$ cat config.mk
export PLATFORM = asap7
export DESIGN_NAME = level_ctrl
export DESIGN_NICKNAME = d
export VERILOG_FILES = /design/src/rtl/level_ctrl.sv
export SDC_FILE = /design/constraint.sdc
export NUM_CORES = 1
export LEC_CHECK = 0
export ABC_CLOCK_PERIOD_IN_PS = 425
export BUFFER_PORTS_ARGS = -buffer_cell BUFx4_ASAP7_75t_R
export CAP_MARGIN = 0
export CORE_MARGIN = 1
export CORE_UTILIZATION = 55
export CORNER = TC
export CTS_CLUSTER_SIZE = 14
export DETAILED_ROUTE_END_ITERATION = 8
export PLACE_DENSITY_LB_ADDON = 0.08
export RECOVER_POWER = 25
export SYNTH_ARGS = -nofsm -noshare
export SYNTH_HDL_FRONTEND = slang
export SYNTH_SLANG_ARGS = --single-unit
$ cat constraint.sdc
# times in ps, capacitances in fF
create_clock -name clk -period 425 [get_ports clk]
set_input_delay 21.25 -clock clk [delete_from_list [all_inputs] [get_ports clk]]
set_output_delay 21.25 -clock clk [all_outputs]
set_load 5 [all_outputs]
$ cat src/rtl/level_ctrl.sv
`default_nettype none
// ============================================================================
//  Module   : level_ctrl
//  Brief    : Game-progress controller. Tracks vertical screen crossings per
//             frame, produces level, start handshake, finish flag, level-change
//             pulses and a freeze window for player repositioning.
//  Revision : 1.0 - initial release
// ============================================================================
module level_ctrl #(
  parameter int TOP_Y       = 16,
  parameter int BOTTOM_Y    = 752,
  parameter int FIN_X_MIN   = 500,
  parameter int FIN_X_MAX   = 700,
  parameter int FIN_Y_MIN   = 100,
  parameter int FIN_Y_MAX   = 112,
  parameter int HOLD_FRAMES = 4
) (
  input  logic        clk,
  input  logic        rst_n,
  input  logic        vblnk,
  input  logic        start_btn,
  input  logic [11:0] x_value,
  input  logic [11:0] y_value,
  output logic [1:0]  level,
  output logic        started,
  output logic        level_up,
  output logic        level_down,
  output logic        freeze,
  output logic        finished
);

  localparam logic [11:0] C_TOP_Y     = 12'(TOP_Y);
  localparam logic [11:0] C_BOTTOM_Y  = 12'(BOTTOM_Y);
  localparam logic [11:0] C_FIN_X_MIN = 12'(FIN_X_MIN);
  localparam logic [11:0] C_FIN_X_MAX = 12'(FIN_X_MAX);
  localparam logic [11:0] C_FIN_Y_MIN = 12'(FIN_Y_MIN);
  localparam logic [11:0] C_FIN_Y_MAX = 12'(FIN_Y_MAX);
  localparam logic [3:0]  C_HOLD_LOAD = 4'(HOLD_FRAMES - 1);
  localparam logic [1:0]  C_LEVEL_MAX = 2'd3;

  typedef enum logic [1:0] {
    S_IDLE = 2'd0,
    S_PLAY = 2'd1,
    S_XFER = 2'd2,
    S_DONE = 2'd3
  } state_t;

  state_t      r_state;
  state_t      w_state_nxt;
  logic        r_vblnk_d;
  logic        r_start_d;
  logic [3:0]  r_cnt;
  logic [3:0]  w_cnt_nxt;
  logic [1:0]  r_level;
  logic [1:0]  w_level_nxt;
  logic        r_started;
  logic        w_started_nxt;
  logic        r_level_up;
  logic        w_level_up_nxt;
  logic        r_level_down;
  logic        w_level_down_nxt;
  logic        r_freeze;
  logic        w_freeze_nxt;
  logic        r_finished;
  logic        w_finished_nxt;

  logic        w_tick;
  logic        w_start_edge;
  logic        w_in_finish;
  logic        w_exit_top;
  logic        w_exit_bottom;

  assign w_tick        = vblnk & ~r_vblnk_d;
  assign w_start_edge  = start_btn & ~r_start_d;
  assign w_in_finish   = (x_value > C_FIN_X_MIN) && (x_value < C_FIN_X_MAX) &&
                         (y_value > C_FIN_Y_MIN) && (y_value < C_FIN_Y_MAX);
  assign w_exit_top    = (y_value < C_TOP_Y);
  assign w_exit_bottom = (y_value > C_BOTTOM_Y);

  always_comb begin
    w_state_nxt      = r_state;
    w_level_nxt      = r_level;
    w_cnt_nxt        = r_cnt;
    w_level_up_nxt   = 1'b0;
    w_level_down_nxt = 1'b0;
    w_finished_nxt   = r_finished;

    case (r_state)
      S_IDLE: begin
        w_level_nxt    = 2'd0;
        w_finished_nxt = 1'b0;
        // A tick coinciding with the start edge is consumed by the start only.
        if (w_start_edge) begin
          w_state_nxt = S_PLAY;
        end
      end

      S_PLAY: begin
        if (w_tick) begin
          if ((r_level == C_LEVEL_MAX) && w_in_finish) begin
            w_state_nxt    = S_DONE;
            w_finished_nxt = 1'b1;
          end else if (w_exit_top && (r_level != C_LEVEL_MAX)) begin
            w_level_nxt    = r_level + 2'd1;
            w_level_up_nxt = 1'b1;
            w_cnt_nxt      = C_HOLD_LOAD;
            w_state_nxt    = S_XFER;
          end else if (w_exit_bottom && (r_level != 2'd0)) begin
            w_level_nxt      = r_level - 2'd1;
            w_level_down_nxt = 1'b1;
            w_cnt_nxt        = C_HOLD_LOAD;
            w_state_nxt      = S_XFER;
          end
        end
      end

      S_XFER: begin
        // Counter starts at HOLD_FRAMES-1 so the window spans HOLD_FRAMES ticks.
        if (w_tick) begin
          if (r_cnt == 4'd0) begin
            w_state_nxt = S_PLAY;
          end else begin
            w_cnt_nxt = r_cnt - 4'd1;
          end
        end
      end

      S_DONE: begin
        if (w_start_edge) begin
          w_state_nxt    = S_IDLE;
          w_level_nxt    = 2'd0;
          w_finished_nxt = 1'b0;
        end
      end

      default: begin
        w_state_nxt    = S_IDLE;
        w_level_nxt    = 2'd0;
        w_finished_nxt = 1'b0;
      end
    endcase

    w_started_nxt = (w_state_nxt != S_IDLE);
    w_freeze_nxt  = (w_state_nxt == S_XFER);
  end

  always_ff @(posedge clk) begin
    if (!rst_n) begin
      r_state      <= S_IDLE;
      r_vblnk_d    <= 1'b0;
      r_start_d    <= 1'b0;
      r_cnt        <= 4'd0;
      r_level      <= 2'd0;
      r_started    <= 1'b0;
      r_level_up   <= 1'b0;
      r_level_down <= 1'b0;
      r_freeze     <= 1'b0;
      r_finished   <= 1'b0;
    end else begin
      r_state      <= w_state_nxt;
      r_vblnk_d    <= vblnk;
      r_start_d    <= start_btn;
      r_cnt        <= w_cnt_nxt;
      r_level      <= w_level_nxt;
      r_started    <= w_started_nxt;
      r_level_up   <= w_level_up_nxt;
      r_level_down <= w_level_down_nxt;
      r_freeze     <= w_freeze_nxt;
      r_finished   <= w_finished_nxt;
    end
  end

  assign level      = r_level;
  assign started    = r_started;
  assign level_up   = r_level_up;
  assign level_down = r_level_down;
  assign freeze     = r_freeze;
  assign finished   = r_finished;

endmodule
`default_nettype wire

=== After elaboration in Yosys (flattened, before gate mapping) ===
Cells that the tools add are included.

* Register bits after elaboration: 15
* Input port bits: 28
* Output and inout port bits: 7
* Word-level logic and storage cells: 84

* Add/subtract/negate cells: 3
* Order comparisons: 6
* Equal/unequal tests: 13
* Multiplexer cells: 28
* Bitwise logic cells: 7
* Reductions and logical operators: 17

{| class="wikitable"
|+ Operators with widths
! cell !! count
|-
| 2-bit 2-to-1 mux || 13
|-
| 4-bit 2-to-1 mux || 6
|-
| 2-bit inequality test (second input constant) || 7
|-
| 12-bit by 10-bit greater-than comparator with 1-bit output (second input constant) || 1
|-
| 12-bit by 7-bit greater-than comparator with 1-bit output (second input constant) || 1
|-
| 12-bit by 9-bit greater-than comparator with 1-bit output (second input constant) || 1
|-
| 12-bit by 10-bit less-than comparator with 1-bit output (second input constant) || 1
|-
| 12-bit by 5-bit less-than comparator with 1-bit output (second input constant) || 1
|-
| 12-bit by 7-bit less-than comparator with 1-bit output (second input constant) || 1
|-
| 2-bit == test (second input constant) || 4
|-
| 2-bit case mux with 4 select lines || 1
|-
| 4-bit case mux with 2 select lines || 1
|-
| 1-bit logical AND || 6
|-
| 2-bit case mux with 3 select lines || 1
|-
| 6-bit AND reduction || 1
|-
| 2-bit nonzero test || 3
|-
| 1-bit 2-to-1 mux || 5
|-
| 1-bit NOT || 5
|-
| 5-bit AND reduction || 1
|-
| 5-bit OR reduction || 1
|-
| 4-bit zero test || 1
|-
| 4-bit AND reduction || 1
|-
| 4-bit OR reduction || 1
|-
| 4-bit by 1-bit subtractor with 4-bit output (second input constant) || 1
|-
| 8 further kinds || 9
|}

=== Longest topological paths before layout ===
Gate-level depths: netlist of run 1.

* Depth in word-level cells: 9
* Gate-level depth with buffers: 6
* Gate-level depth less buffers: 5

=== Worst setup path before layout of run 1 ===
No wires, ideal clock.

* Path type: register to register
* Start: register r_level[1], in the netlist level[1]
* End: register r_level[1], in the netlist level[1]
* Library setup time: 20.5 ps
* Arrival: 258.8 ps
* Required time: 404.5 ps
* Setup slack: 145.7 ps
* Stages on the path, launching flop included: 6
* Buffers on the path: 0
* Clock period less this slack: 279.3 ps
* Cells stage by stage: DFFHQNx1 -> INVx2 -> AOI211x1 -> AOI211x1 -> OR5x1 -> AND4x2

* Cells in the longest elaborated chain, start to end: 6
* Elaborated cells on any way between the ends: 16
* Classes of those cells: 2 x add/sub; 4 x eq/ne; 5 x mux; 5 x reduce/logical

{| class="wikitable"
|+ Ends and longest elaborated chain
! element !! RTL line !! text
|-
| from (decl) || 54 || <nowiki>logic [1:0] r_level;</nowiki>
|-
| from (signal assigned) || 164 || <nowiki>r_level <= w_level_nxt;</nowiki>
|-
| 2-bit by 1-bit subtractor with 2-bit output / 2-bit inequality test (equally long branches) || 109, 103 ||
|-
| 2-bit 2-to-1 mux / 1-bit logical AND (equally long branches) || 108, 103 ||
|-
| 2-bit 2-to-1 mux || 103 || <nowiki>end else if (w_exit_top && (r_level != C_LEVEL_MAX)) begin</nowiki>
|-
| 2-bit 2-to-1 mux || 100 || <nowiki>if ((r_level == C_LEVEL_MAX) && w_in_finish) begin</nowiki>
|-
| 2-bit 2-to-1 mux || 99 || <nowiki>if (w_tick) begin</nowiki>
|-
| 2-bit case mux with 3 select lines || 88 || <nowiki>case (r_state)</nowiki>
|}

Several ways; a longest one is shown, not always the timed one. The select of a mux whose other input is x is not followed.
A chain may end at the register's enable or synchronous reset.

=== Worst setup path in the final report of run 1 ===
* Start: register r_state[0]
* End: register r_level[1], in the netlist level[1]

* Cells in the longest elaborated chain, start to end: 3
* Elaborated cells on any way between the ends: 10
* Classes of those cells: 6 x eq/ne; 1 x mux; 3 x reduce/logical

{| class="wikitable"
|+ Ends and longest elaborated chain
! element !! RTL line !! text
|-
| from (decl) || 48 || <nowiki>state_t r_state;</nowiki>
|-
| from (signal assigned) || 160 || <nowiki>r_state <= w_state_nxt;</nowiki>
|-
| 2-bit by 1-bit == test with 1-bit output (tied with other cells) || 88 ||
|-
| 3-bit inequality test (no line) (tied with other cells) || -- ||
|-
| 5-bit AND reduction (no line) || -- ||
|}

Several ways; a longest one is shown, not always the timed one.

==> results of run 1 <==
-- synthesized netlist by cell type --
master,number
AND2x2,6
AND3x1,7
AND4x1,5
AND4x2,1
AND5x1,3
AO211x2,2
AO21x1,10
AO221x1,2
AO31x2,1
AO32x1,1
AOI211x1,2
AOI21x1,3
BUFx2,2
DFFHQNx1,15
INVx1,16
INVx2,2
NAND2x1,6
NOR2x1,4
NOR3x1,3
OA211x2,4
OA21x2,5
OAI21x1,3
OR2x2,2
OR2x4,1
OR3x1,5
OR4x1,4
OR4x2,2
OR5x1,1
-- final cells by class --
type | instances | area (um^2) | share of cell area (%)
multi-input cells | 83 | 8.97 | 46.9
flip-flops and latches | 15 | 4.37 | 22.9
repair buffers | 34 | 3.47 | 18.2
clock buffers | 4 | 0.423 | 2.21
inverters | 18 | 0.816 | 4.27
well taps | 36 | 1.05 | 5.50
-- layer usage --
metal  up-vias  share of wire, %  wire length (um)
M1         504                 -                 -
M2         600                35                99
M3          67                48               135
M4          13                13                38
M5           0               3.5                10
M6           0                 0                 0
M7           -                 0                 0
-- report_power, final --
part | total [mW] | switching (mW) | leakage [nW] | internal [mW]
Sequential | 0.0495 | 0.00340 | 3.33 | 0.0461
Clock | 0.0309 | 0.0138 | 0.512 | 0.0171
Combinational | 0.0416 | 0.0208 | 13.4 | 0.0208
-- final timing paths --
| path | from | endpoint | slack (ps) | cells after the start |
|---|---|---|---|---|
| worst max-delay path | r_state[0] | level[1] | 150 | 5 |
| worst min-delay path | start_btn | r_start_d | 4 | 2 |
| worst max register to register | r_state[0] | level[1] | 150 | 5 |
| worst min register to register | finished | finished | 67 | 2 |
-- cell families after synthesis --
family / after synthesis / share of synthesized area (%)
AO/OA/AOI/OAI: 33 / 28.0
AND/OR/NAND/NOR: 50 / 34.7
buffers and inverters: 20 / 6.73
flip-flops: 15 / 30.6
-- stage by stage --
stage	setup WS, ps	power [mW]	instances
global route	144	0.125	190
detailed placement	152	0.0927	186
floorplan	146	0.0795	118
CTS	153	0.122	190
finish	150	0.122	190
global placement	158	0.0922	186
==> results_dict.tcl, run 1 <==
set metrics [dict create \
    status "complete, no violations" \
    cts_resized 0 \
    fillers 121 \
    max_slew.worst_pin.slew_ps 111 \
    final_cell_mix "BUFx4 (34), INVx1 (16), DFFHQNx1 (15), AO21x1 (10), AND3x1 (7)" \
    overflow 0 \
    fmax_mhz 3630 \
    final_hold_viol_count 0 \
    synth-seq-area-share_pct 30.6 \
    crit_type "register to register" \
    drv_cap 0 \
    crit_required_ps 457 \
    use_m4_pct 4.51 \
    p_per_area_nw_per_um2 6390 \
    postCtsSetupRepairBufs 0 \
    critPathTopFamily "simple AND/OR/NAND/NOR gates" \
    use_m3_pct 14.9 \
    setup_viol 0 \
    cts.sinks 15 \
    hold_buffers 0 \
    top_usage_layer "M3" \
    fin_util_pct 78.3 \
    wl_um 283 \
    grt_max_degree 12 \
    synth_cells 118 \
    finalClockSkew_ps 3.00 \
    final-max-slew-violation-count 0 \
    dp_hpwl_um 241 \
    fin_nets 183 \
    route.vias.total 1184 \
    grt_pass1_wl_um 485 \
    ys_types 28 \
    wl_per_cell_um 1.49 \
    cts_max_path_buffers 2 \
    die_w_um 7.10 \
    cp_num_buf_inv 1 \
    path_cells "INVx1 -> NAND2x1 -> AOI211x1 -> OR5x1 -> AND4x2" \
    rsz0062_at_grt "no" \
    endpoint_kind "register" \
    period_minus_slack_ps 275 \
    hold_ws_ps 3.94 \
    avgSynthCellArea_um2 0.121 \
    num_antenna_cells 0 \
    relSlewSlack_pct 65.4 \
    crit_fanout 8 \
    drt_iter0_drc 45 \
    synth_top_area_share_pct 30.6 \
    start_kind "register" \
    htreeDepth 1 \
    placementRows 18 \
    port_buffers 34 \
    use_m2_pct 14.1 \
    area_delta_synth_final_pct 33.5 \
    drtPass1Iterations 3 \
    viasPerCell 6.23 \
    cts_tree "done" \
    path_clk_slew_ps 28 \
    cts_made_buffers 3 \
    fin_crit_sh_pct 64.7 \
    min_path_type "input pin to register" \
    drtAntennaViolNets 0 \
    yosys.area.top_type "DFFHQNx1" \
    place_congestion 0.501 \
    grt_usage_pct 7.37 \
    ioPinCount 35 \
    regMostFlops "r_cnt" \
    largest_reg_flops 4 \
    die_h_um 7.10 \
    die-area_um2 50.4 \
    final_common_cell "BUFx4" \
    worst_ir_drop_vdd_mv 3.42 \
    tns_ps 0 \
    slowest_stage "DFFHQNx1" \
    cp.arrival_ps 307 \
    synth_nets 146 \
    initial_core_util_pct 58.6 \
    layout-drive-gt1-share_pct 41.6 \
    synth-seq-cells 15 \
    dpl_cell_area_um2 18.7 \
    synth_area_leaders "DFFHQNx1 (31%), AO21x1 (6.1%), INVx1 (4.9%)" \
    yosysWarnings 1 \
    clk_latency_ps 43 \
    cp_slowest_stage_delay_ps 74 \
    p_leak_nw 17.2 \
    finalInstanceArea_um2 19.1 \
    mappedNetlistArea_um2 14.3 \
    grt_pass1_vias 1225 \
    drc 0 \
    core_area_um2 24.4 \
    root_buffer "BUFx2" \
]
(Power assumes the default switching activity.)
==> run 2, diff against run 1 <==
Settings changed: ABC_CLOCK_PERIOD_IN_PS 425 to 220, CORE_UTILIZATION 55 to 46.
Clock period 425 ps to 220 ps, I/O delays scaled along.
==> results_dict.tcl, run 2 (synthesized netlist as in run 1, its figures left out) <==
set metrics [dict create \
    route.vias.total 1393 \
    slowest_stage "DFFHQNx1" \
    finalInstanceArea_um2 22.6 \
    final_common_cell "BUFx4" \
    grt_max_degree 12 \
    htreeDepth 1 \
    cts_tree "done" \
    fin_ws_ps -12.7 \
    p_per_area_nw_per_um2 11600 \
    die_h_um 7.58 \
    port_buffers 34 \
    tns_ps -52.5 \
    dpl_cell_area_um2 21.5 \
    grt_pass1_wl_um 568 \
    die_w_um 7.58 \
    viasPerCell 6.06 \
    endpoint_kind "register" \
    fillers 170 \
    fmax_mhz 4300 \
    fin_crit_sh_pct 106 \
    final_hold_viol_count 0 \
    initial_core_util_pct 48.1 \
    rr_worst_depth 6 \
    overflow 0 \
    ioPinCount 35 \
    area_delta_synth_final_pct 58.2 \
    setup_viol 7 \
    violations "negative setup slack" \
    min_delay_path_depth 4 \
    clk_latency_ps 44 \
    regMostFlops "r_cnt" \
    finalClockSkew_ps 3.21 \
    status "finished with violations" \
    cp_slowest_stage_delay_ps 60 \
    wl_m3_um 156 \
    wl_per_cell_um 1.43 \
    crit_fanout 3 \
    cts_made_buffers 3 \
    dp_hpwl_um 271 \
    root_buffer "BUFx2" \
    wl_m4_um 28 \
    fin_nets 219 \
    place_congestion 0.497 \
    placementRows 20 \
    drt-m2-wl_um 123 \
    max_slew.worst_pin.slew_ps 45.9 \
    grt_usage_pct 7.38 \
    min_path_type "input pin to register" \
    cts_max_path_buffers 2 \
    final_cell_mix "BUFx4 (33), BUFx3 (29), INVx1 (16), DFFHQNx1 (15), AO21x1 (10)" \
    largest_reg_flops 4 \
    p_total_mw 0.263 \
    layout-drive-gt1-share_pct 53.7 \
    drt_iter0_drc 16 \
    pre_cts_slack_ps -19.6 \
    rsz0062_at_grt "yes" \
    period_minus_slack_ps 233 \
    worst_ir_drop_vdd_mv 8.94 \
    cp.arrival_ps 266 \
    drtAntennaViolNets 0 \
    cts.sinks 15 \
    final-max-slew-violation-count 0 \
    fin_util_pct 76.1 \
    start_kind "register" \
    p_leak_nw 22.8 \
    core_area_um2 29.7 \
    relSlewSlack_pct 85.7 \
    drv_cap 0 \
    path_clk_slew_ps 28 \
    wl_um 329 \
    die-area_um2 57.4 \
    drc 0 \
    grt_pass1_vias 1431 \
    num_antenna_cells 0 \
    crit_type "register to register" \
    crit_required_ps 253 \
    drtPass1Iterations 2 \
    path_cells "BUFx3 -> OR4x1 -> INVx1 -> AND5x2 -> AO21x1 -> AO211x2" \
]
run 2: critical path: cells and delay by family (launching register included):
family	cells	cell delay, ps
AOI/OAI and AO/OA	2	55
buffers and inverters	2	39
and+or+nand+nor	2	68
DFF	1	60
run 2: final timing paths:
path | startpoint | endpoint | slack (ps)
setup reg to reg | level[0] | started | -13
hold reg to reg | finished | finished | 68
hold / removal | rst_n | level[0] | 16
setup / recovery | level[0] | started | -13
run 2: layout make-up:
class / count / area (um^2) / area share (%)
repair buffers: 70 / 6.68 / 29.5
multi-input cells: 83 / 9.16 / 40.5
inverters: 18 / 0.831 / 3.67
clock buffers: 4 / 0.423 / 1.87
well taps: 40 / 1.17 / 5.15
flip-flops and latches: 15 / 4.37 / 19.3
run 2: through the flow:
step           cells  hold slack (ps)
2_1_floorplan    118             18.0
3_3_place_gp     218             45.3
3_5_place_dp     218             45.5
4_1_cts          230             14.9
5_1_grt          230             14.1
6_report         230             16.3
run 2: timing repair:
item / CTS / global route
pin swaps: 10 / 0
gates resized for setup: 1 / 1
setup buffers: 3 / 0
endpoints found under the setup margin: 6 / 11
endpoints found under the hold margin: 4 / 0
hold buffers: 5 / 0
run 2: power breakdown:
part	switching, mW	leakage [nW]	internal [mW]
Clock	0.0275	0.512	0.0330
Combinational	0.0481	19.0	0.0610
Sequential	0.00409	3.33	0.0890
Total	0.0797	22.8	0.183
run 2: metal layers:
metal	track usage, %	vias up	part of all wire [%]
M4	3.21	22	8.5
M3	14.6	76	47
M2	15.3	719	37
M5	3.06	0	6.4
M6	0	0	0
M1	-	576	-
M7	0	-	0
==> run 3, diff against run 2 <==
Settings changed: ABC_CLOCK_PERIOD_IN_PS 220 to 230, CORE_UTILIZATION 46 to 51, SLEW_MARGIN from default to 15.
Clock period 220 ps to 230 ps, I/O delays scaled along.
==> results_dict.tcl, run 3 (synthesized netlist as in run 1, its figures left out) <==
set metrics [dict create \
    status "finished with violations" \
    violations "negative setup slack" \
    rsz0062_at_grt "yes" \
    drv_cap 0 \
    path_clk_slew_ps 28 \
    min_path_type "input pin to register" \
    setup_viol 4 \
    use_m3_pct 17.7 \
    use_m2_pct 14.9 \
    grt_usage_pct 8.01 \
    regToRegSetupSlack_ps -5 \
    ioPinCount 35 \
    cts_max_path_buffers 2 \
    route.vias.total 1306 \
    wl_per_cell_um 1.45 \
    worst_r2r_startpoint "level[1]" \
    drc 0 \
    period_minus_slack_ps 235 \
    largest_reg_flops 4 \
    die_h_um 7.30 \
    grt_max_degree 12 \
    crit_fanout 6 \
    fmax_mhz 4250 \
    max_slew.worst_pin.slew_ps 46.4 \
    htreeDepth 1 \
    fin_crit_sh_pct 102 \
    p_leak_nw 20.9 \
    drt_iter0_drc 12 \
    drtPass1Iterations 2 \
    root_buffer "BUFx2" \
    finalInstanceArea_um2 21.2 \
    pre_cts_slack_ps -7.98 \
    num_antenna_cells 0 \
    min_delay_path_depth 3 \
    fin_nets 207 \
    p_int_mw 0.156 \
    drtAntennaViolNets 0 \
    final_common_cell "BUFx4" \
    cts_made_buffers 3 \
    clk_latency_ps 44 \
    dp_cells 207 \
    hp-start "start_btn" \
    start_kind "register" \
    fin_ws_ps -5.48 \
    viasPerCell 6.05 \
    use_m4_pct 3.01 \
    grt_pass1_wl_um 539 \
    switchingPower_mw 0.0736 \
    dp_hpwl_um 265 \
    relSlewSlack_pct 85.5 \
    port_buffers 34 \
    rr_worst_depth 6 \
    cp.arrival_ps 280 \
    overflow 0 \
    r2r_end "r_cnt[3]" \
    endpoint_kind "register" \
    dpl_cell_area_um2 20.5 \
    cts.sinks 15 \
    crit_required_ps 274 \
    holdPathEnd "r_start_d" \
    combPwrFrac_pct 42.6 \
    wl_um 314 \
    layout-drive-gt1-share_pct 50.6 \
    final_hold_viol_count 0 \
    place_congestion 0.514 \
    die-area_um2 53.2 \
    cts_tree "done" \
    swShare_pct 32.0 \
    final-max-slew-violation-count 0 \
    top_usage_layer "M3" \
    p_per_area_nw_per_um2 10800 \
    worst_ir_drop_vdd_mv 6.70 \
    finalClockSkew_ps 4.21 \
    placementRows 19 \
    p_clk_share_pct 18.3 \
    regMostFlops "r_cnt" \
    die_w_um 7.30 \
    p_seq_share_pct 39.0 \
    area_delta_synth_final_pct 48.5 \
    crit_type "register to register" \
    fin_cells 216 \
    core_area_um2 26.9 \
    initial_core_util_pct 53.2 \
    final_cell_mix "BUFx4 (34), BUFx3 (19), INVx1 (15), DFFHQNx1 (14), AO21x1 (10)" \
    grt_pass1_vias 1377 \
]
[run 3: final cells by class]
type | count | area (um^2)
timing repair buffer | 58 | 5.64
clock buffer | 4 | 0.292
inverter | 18 | 0.846
fill | 141 | 5.63
tap | 38 | 1.11
sequential | 15 | 4.39
multi-input combinational | 83 | 8.97
[run 3: stage by stage]
stage	setup TNS [ps]	util [%]	power, mW	hold slack, ps
2_1_floorplan	-212	-	0.147	18.5
3_3_place_gp	-17.8	76.4	0.187	45.7
3_5_place_dp	-32.3	76.4	0.188	45.9
4_1_cts	-16.8	79.1	0.230	10.9
5_1_grt	-51.8	79.1	0.237	10.5
6_report	-12.6	79.1	0.230	10.9
[run 3: routing by layer]
layer | up-vias | routed length (um)
M4 | 19 | 25
M3 | 75 | 161
M1 | 552 | -
M7 | - | 0
M6 | 0 | 0
M5 | 0 | 16
M2 | 660 | 109
[run 3: power groups by stage]
stage | Sequential, mW | Combinational (mW) | Clock, mW
floorplan | 0.0939 | 0.0532 | 0
global placement | 0.0930 | 0.0938 | 0
detailed placement | 0.0930 | 0.0949 | 0
CTS | 0.0898 | 0.0980 | 0.0426
global route | 0.0901 | 0.102 | 0.0452
finish | 0.0898 | 0.0981 | 0.0422
[run 3: critical path, cell delays in order (launching register included)]
cell	delay, ps
DFFHQNx1	69
NAND2x1	24
OA21x2	26
AOI211x1	24
BUFx6f	28
OR3x1	31
OA211x2	33
[run 3: worst max-delay path by stage]
stage	cells past startpoint	endpoint	from
3_3_place_gp	6	level[0]	level[1]
6_report	6	r_cnt[3]	level[1]
4_1_cts	6	r_cnt[3]	level[0]
5_1_grt	6	r_cnt[3]	level[1]
3_5_place_dp	6	level[0]	level[1]
2_1_floorplan	5	level[1]	level[1]
[run 3: what timing repair did]
action / 4_1_cts / 5_1_grt
setup endpoints to repair: 5 / 7
gates cloned: 0 / 0
hold endpoints to repair: 3 / 0
setup buffers: 2 / 1
pin swaps: 11 / 5
resized for setup: 2 / 0
hold buffers: 3 / 0
